[config.mk]
export PLATFORM = ihp-sg13g2
export DESIGN_NAME = niu_tx
export DESIGN_NICKNAME = d
export VERILOG_FILES = /design/src/rtl/niu_tx.sv
export SDC_FILE = /design/constraint.sdc
export NUM_CORES = 1
export LEC_CHECK = 0
export BUFFER_PORTS_ARGS = -buffer_cell sg13g2_buf_2
export CAP_MARGIN = 25
export CORE_ASPECT_RATIO = 1.75
export CORE_MARGIN = 22
export CORE_UTILIZATION = 45
export DETAILED_ROUTE_END_ITERATION = 8
export GPL_ROUTABILITY_DRIVEN = 0
export PLACE_DENSITY_LB_ADDON = 0.1
export SLEW_MARGIN = 5
export SYNTH_ARGS = -nofsm -noshare
export SYNTH_HDL_FRONTEND = slang
export SYNTH_SLANG_ARGS = --single-unit
[constraint.sdc]
create_clock -name user_clk -period 3 [get_ports user_clk]
set_clock_uncertainty 0.1 [all_clocks]
set_input_delay 0.3 -clock user_clk [delete_from_list [all_inputs] [get_ports user_clk]]
set_output_delay 0.3 -clock user_clk [all_outputs]
set_load 0.01 [all_outputs]
[src/rtl/niu_tx.sv]
// niu_tx: transmit-side network-interface stage between the user TX stream
// and the 10G MAC. It overwrites the source MAC with the local id, zero-pads
// runt frames to the minimum length, flags errored or oversize frames on the
// last beat so the MAC aborts them, and keeps frame/pad/error counters.
//
// state | meaning
// SOF   | waiting for the first beat of a frame
// BODY  | passing beats after the first
// PAD   | emitting zero beats until beat index 7 has gone out
module niu_tx #(
  parameter int MIN_FRAME_BYTES = 60,
  parameter int MAX_FRAME_BYTES = 1514
) (
  input  logic        user_clk,
  input  logic        reset,
  input  logic [63:0] s_axis_tdata,
  input  logic [7:0]  s_axis_tkeep,
  input  logic        s_axis_tvalid,
  input  logic        s_axis_tlast,
  input  logic        s_axis_tuser,
  output logic        s_axis_tready,
  input  logic        mac_id_insert_en,
  input  logic        mac_id_valid,
  input  logic [47:0] mac_id,
  output logic [63:0] m_axis_tdata,
  output logic [7:0]  m_axis_tkeep,
  output logic        m_axis_tvalid,
  output logic        m_axis_tlast,
  output logic        m_axis_tuser,
  input  logic        m_axis_tready,
  output logic [31:0] tx_frame_count,
  output logic [31:0] tx_pad_count,
  output logic [31:0] tx_err_count
);

  typedef enum logic [1:0] {
    SOF  = 2'd0,
    BODY = 2'd1,
    PAD  = 2'd2
  } state_t;

  localparam logic [15:0] MIN_BYTES = 16'(MIN_FRAME_BYTES);
  localparam logic [15:0] MAX_BYTES = 16'(MAX_FRAME_BYTES);

  state_t      state_q, state_d;
  logic [2:0]  idx_q, idx_d;
  logic [15:0] bytes_q, bytes_d;
  logic        ins_q, ins_d;
  logic        err_q, err_d;

  logic        out_free;
  logic        accept;
  logic [3:0]  keep_bytes;
  logic [2:0]  beat_idx;
  logic [2:0]  idx_inc;
  logic [16:0] byte_sum;
  logic [15:0] byte_total;
  logic        runt;
  logic        ins_cur;
  logic        err_cur;
  logic [63:0] lane_mask;
  logic [63:0] beat_data;

  logic        load;
  logic [63:0] load_data;
  logic [7:0]  load_keep;
  logic        load_last;
  logic        load_user;
  logic        load_pad;
  logic        out_pad_q;
  logic        fire_last;

  // The output register can take a new beat when it is empty or draining.
  assign out_free      = !m_axis_tvalid | m_axis_tready;
  assign s_axis_tready = !reset & (state_q != PAD) & out_free;
  assign accept        = s_axis_tvalid & s_axis_tready;
  assign fire_last     = m_axis_tvalid & m_axis_tready & m_axis_tlast;

  // Number of valid bytes on the current beat (tkeep is contiguous from lane 0).
  always_comb begin
    keep_bytes = '0;
    for (int i = 0; i < 8; i++) begin
      keep_bytes = keep_bytes + {3'd0, s_axis_tkeep[i]};
    end
  end

  // Per-beat datapath: byte count, runt/oversize decision, lane zeroing, MAC overwrite.
  always_comb begin
    beat_idx   = (state_q == SOF) ? 3'd0 : idx_q;
    idx_inc    = (beat_idx == 3'd7) ? 3'd7 : beat_idx + 3'd1;
    byte_sum   = {1'b0, ((state_q == SOF) ? 16'd0 : bytes_q)}
               + (s_axis_tlast ? {13'd0, keep_bytes} : 17'd8);
    byte_total = byte_sum[16] ? 16'hFFFF : byte_sum[15:0];
    runt       = s_axis_tlast && (byte_total < MIN_BYTES);
    ins_cur    = (state_q == SOF) ? (mac_id_insert_en & mac_id_valid) : ins_q;
    err_cur    = ((state_q == SOF) ? 1'b0 : err_q) | s_axis_tuser
               | (byte_total > MAX_BYTES);
    lane_mask  = '0;
    for (int i = 0; i < 8; i++) begin
      lane_mask[8*i +: 8] = {8{s_axis_tkeep[i] | !runt}};
    end
    // Zero the unused lanes of a runt first; the MAC overwrite ignores tkeep.
    beat_data = s_axis_tdata & lane_mask;
    if (ins_cur && (beat_idx == 3'd0)) begin
      beat_data[63:48] = {mac_id[39:32], mac_id[47:40]};
    end
    if (ins_cur && (beat_idx == 3'd1)) begin
      beat_data[31:0] = {mac_id[7:0], mac_id[15:8], mac_id[23:16], mac_id[31:24]};
    end
  end

  // FSM next state, frame context and the beat offered to the output register.
  always_comb begin
    state_d   = state_q;
    idx_d     = idx_q;
    bytes_d   = bytes_q;
    ins_d     = ins_q;
    err_d     = err_q;
    load      = 1'b0;
    load_data = '0;
    load_keep = '0;
    load_last = 1'b0;
    load_user = 1'b0;
    load_pad  = 1'b0;
    case (state_q)
      SOF, BODY: begin
        if (accept) begin
          load      = 1'b1;
          load_data = beat_data;
          bytes_d   = byte_total;
          ins_d     = ins_cur;
          err_d     = err_cur;
          if (!s_axis_tlast) begin
            state_d   = BODY;
            idx_d     = idx_inc;
            load_keep = 8'hFF;
          end else if (runt && (beat_idx != 3'd7)) begin
            state_d   = PAD;
            idx_d     = idx_inc;
            load_keep = 8'hFF;
          end else if (runt) begin
            // Short beat already sits at index 7: it becomes the 60-byte tail.
            state_d   = SOF;
            idx_d     = 3'd0;
            load_keep = 8'h0F;
            load_last = 1'b1;
            load_user = err_cur;
            load_pad  = 1'b1;
          end else begin
            state_d   = SOF;
            idx_d     = 3'd0;
            load_keep = s_axis_tkeep;
            load_last = 1'b1;
            load_user = err_cur;
          end
        end
      end
      PAD: begin
        if (out_free) begin
          load = 1'b1;
          if (idx_q == 3'd7) begin
            state_d   = SOF;
            idx_d     = 3'd0;
            load_keep = 8'h0F;
            load_last = 1'b1;
            load_user = err_q;
            load_pad  = 1'b1;
          end else begin
            idx_d     = idx_q + 3'd1;
            load_keep = 8'hFF;
          end
        end
      end
      default: state_d = SOF;
    endcase
  end

  // FSM state register.
  always_ff @(posedge user_clk) begin
    if (reset) begin
      state_q <= SOF;
    end else begin
      state_q <= state_d;
    end
  end

  // Per-frame context: beat index, byte count, latched insert enable, error flag.
  always_ff @(posedge user_clk) begin
    if (reset) begin
      idx_q   <= '0;
      bytes_q <= '0;
      ins_q   <= 1'b0;
      err_q   <= 1'b0;
    end else begin
      idx_q   <= idx_d;
      bytes_q <= bytes_d;
      ins_q   <= ins_d;
      err_q   <= err_d;
    end
  end

  // Single output stage; holds its contents while the MAC stalls.
  always_ff @(posedge user_clk) begin
    if (reset) begin
      m_axis_tvalid <= 1'b0;
      m_axis_tdata  <= '0;
      m_axis_tkeep  <= '0;
      m_axis_tlast  <= 1'b0;
      m_axis_tuser  <= 1'b0;
      out_pad_q     <= 1'b0;
    end else if (load) begin
      m_axis_tvalid <= 1'b1;
      m_axis_tdata  <= load_data;
      m_axis_tkeep  <= load_keep;
      m_axis_tlast  <= load_last;
      m_axis_tuser  <= load_user;
      out_pad_q     <= load_pad;
    end else if (m_axis_tready) begin
      m_axis_tvalid <= 1'b0;
    end
  end

  // Statistics, counted when the frame's last beat is handed to the MAC.
  always_ff @(posedge user_clk) begin
    if (reset) begin
      tx_frame_count <= '0;
      tx_pad_count   <= '0;
      tx_err_count   <= '0;
    end else if (fire_last) begin
      tx_frame_count <= tx_frame_count + 32'd1;
      if (out_pad_q) begin
        tx_pad_count <= tx_pad_count + 32'd1;
      end
      if (m_axis_tuser) begin
        tx_err_count <= tx_err_count + 32'd1;
      end
    end
  end

endmodule

==> metrics.cfg <==
[route]
route.detailed.drc = 0
wl_um = 46400
drt_iter0_drc = 562
vias_per_cell = 5.50
avgRoutedWirePerCell_um = 25.9
vias = 9829
final_antenna_net_count = 0
first_pass_iters = 4

[critical_path]
end_kind = flip-flop
critPathRequiredTime_ns = 3.17
cp-start-kind = flip-flop
regToRegEndpoint = tx_pad_count[31]
cp_slowest_cell = and4_1
crit_start = out_pad_q
crit_type = flip-flop to flip-flop
cp-endpoint = tx_pad_count[31]
cp_slowest_stage_delay_ns = 0.27
crit_arrival_ns = 2.88
r2r_start = out_pad_q
cp_max_fo = 5
worstPathCellList = and3_1 -> and4_1 -> nand4_1 -> nor2_1 -> and4_1 -> and4_1 -> nand4_1 -> nor4_2 -> nand4_1 -> nor3_1 -> nand3_1 -> xor2_1 -> nor2_1
rr_worst_depth = 13
reg2reg_slack_ns = 0.28

[sta]
finalSetupViolations = 0
drv_fanout = 1
setup_tns_ns = 0
rsz0062_at_grt = no
maxSlewViolCount = 0
final_hold_viol_count = 0
worst_slew_pin_slew_ns = 0.402
fin_crit_sh_pct = 90.6
fin_crit_ns = 2.72
worst_slack_ns = 0.283
maxSlewHeadroom_pct = 84.0
fmax_mhz = 368

[final_layout]
drive_above_1_share_pct = 20.5
antennaDiodeCount = 0
final_cell_mix = buf_2 (304), nor2_1 (198), dfrbpq_1 (195), tiehi (195), buf_1 (102)
nets = 1915
syn2layout_area_growth_pct = 35.9
mostFrequentLayoutCell = buf_2

[min_path]
hold_class = input pin to flip-flop

[status]
violations = max-fanout violations
status = finished, violations left

[clock_tree]
cts_resized = 0
cts_buffers = 49
clkTransAtPathRegs_ns = 0.03
clkLatencyLatePin_ns = 0.39
cts_max_level = 5
clk_path_buf_depth = 3
root_buffer = buf_8
cts_tree = done
cts.sinks = 195

[floorplan]
row_count = 71
num_tap_cells = 0
initial_core_util_pct = 45.6
io_pins = 300
die_area_um2 = 62900
coreArea_um2 = 41600
die_y_um = 316
fp.dieW_um = 199

[synthesis]
syn_avg_cell_area_um2 = 16.4
synth-seq-cells = 195
synth.area.top_cells = dfrbpq_1 (50%), nor2_1 (7.6%), a21o_1 (5.4%)
yosysUniqueCellTypes = 33
seq_area_frac_synth_pct = 50.4
syn_inst = 1155
synth_area_leader_cell = dfrbpq_1
yosysTopAreaCellShare_pct = 50.4
synth_warnings = 1
syn_area_um2 = 19000

[global_routing]
grt_pass1_wl_um = 69700
antenna_found_initial = 0
gr-total-overflow = 0
grt_start_max_net_pins = 17
track_usage_pct = 9.77
grt_pass1_vias = 9853

[job]
cap_violations = 0

[power_and_ir_drop]
totalPowerFinal_mw = 6.66
leakagePower_nw = 1140
peakVddDrop_mv = 12.6
power_density_nw_per_um2 = 258

[place]
dp_worst_setup_slack_ns = -0.0162
dpl.hpwl_um = 36700
io_buffers = 299

-- cell families after synthesis --
logic type | Yosys count | share of synthesized area, %
AOI/OAI and AO/OA | 258 | 15.2
xor gates and xnor gates | 109 | 8.34
buffers and inverters | 131 | 4.91
DFF | 195 | 50.4
muxes | 6 | 0.574
other | 1 | 0.0383
and+or+nand+nor | 455 | 20.6
-- routing by layer --
metal	vias up	share of wire, %	wire length, µm	global-route usage [%]
Metal5	-	0	0	0
Metal4	0	3.2	1500	0.127
Metal3	235	45	21100	15.5
Metal2	4411	51	23800	24.4
Metal1	5183	-	-	-
-- cell type report --
class	count	area, µm²
multi-input cells	828	8470
clock buffers	49	1500
repair buffers	470	4540
tie cells	195	1420
inverters	48	261
fillers	2220	15800
flip-flops and latches	195	9550
clock inverters	3	16.3
-- registers in the layout (all words and copies together) (netlist names) --
name,cells
tx_frame_count,32
bytes_q,16
err_q,1
ins_q,1
m_axis_tvalid,1
tx_err_count,32
idx_q,3
m_axis_tlast,1
state_q,2
tx_pad_count,32
m_axis_tdata,64
out_pad_q,1
m_axis_tuser,1
m_axis_tkeep,8
-- cells in the mapped netlist (all sizes together) --
cell type	count
nor2	198
dfrbpq	195
buf	83
a21o	81
a22oi	64
nand2	64
xnor2	60
a21oi	55
xor2	49
inv	48
o21ai	42
and2	39
nand3	35
nor3	25
nand4	21
a221oi	16
and3	16
and4	12
nand2b	11
nor4	11
or2	9
mux2	6
nor2b	6
nand3b	5
or3	2
or4	1
tiehi	1
-- through the flow --
| step | instance area (µm²) | utilization (%) | hold WS, ns | cells |
|---|---|---|---|---|
| final | 25800 | 61.9 | 0.0750 | 1788 |
| after global routing | 25800 | 61.9 | 0.0254 | 1788 |
| after CTS | 25700 | 61.9 | 0.0397 | 1785 |
| after detailed placement | 23200 | 55.7 | 0.199 | 1669 |
| after global placement | 23200 | 55.7 | 0.189 | 1669 |
| after floorplan | 20400 | - | 0.174 | 1349 |
-- critical path: cells and delay by family (launching register included) --
family	cells	cell delay (ns)
and+or+nand+nor	12	2.17
DFF	1	0.22
xor gates and xnor gates	1	0.12
-- worst min-delay path by stage --
stage / from / endpoint / slack [ns] / cells past startpoint
finish: mac_id[45] / m_axis_tdata[53] / 0.07 / 4
floorplan: bytes_q[14] / bytes_q[14] / 0.17 / 2
global placement: bytes_q[14] / bytes_q[14] / 0.19 / 2
CTS: mac_id[21] / m_axis_tdata[13] / 0.04 / 4
detailed placement: bytes_q[14] / bytes_q[14] / 0.20 / 2
global route: mac_id[12] / m_axis_tdata[20] / 0.03 / 4
-- repair_timing --
action,CTS,global route
hold buffers,64,0
setup endpoints to repair,0,4
endpoints found under the hold margin,64,0
setup buffers,0,3
-- power by group --
| part | switching (mW) | internal (mW) |
|---|---|---|
| clock | 0.805 | 1.59 |
| combinational | 0.326 | 0.263 |
| sequential | 0.0371 | 3.64 |
| total | 1.17 | 5.49 |
No activity file was read; power rests on OpenSTA's default activity.
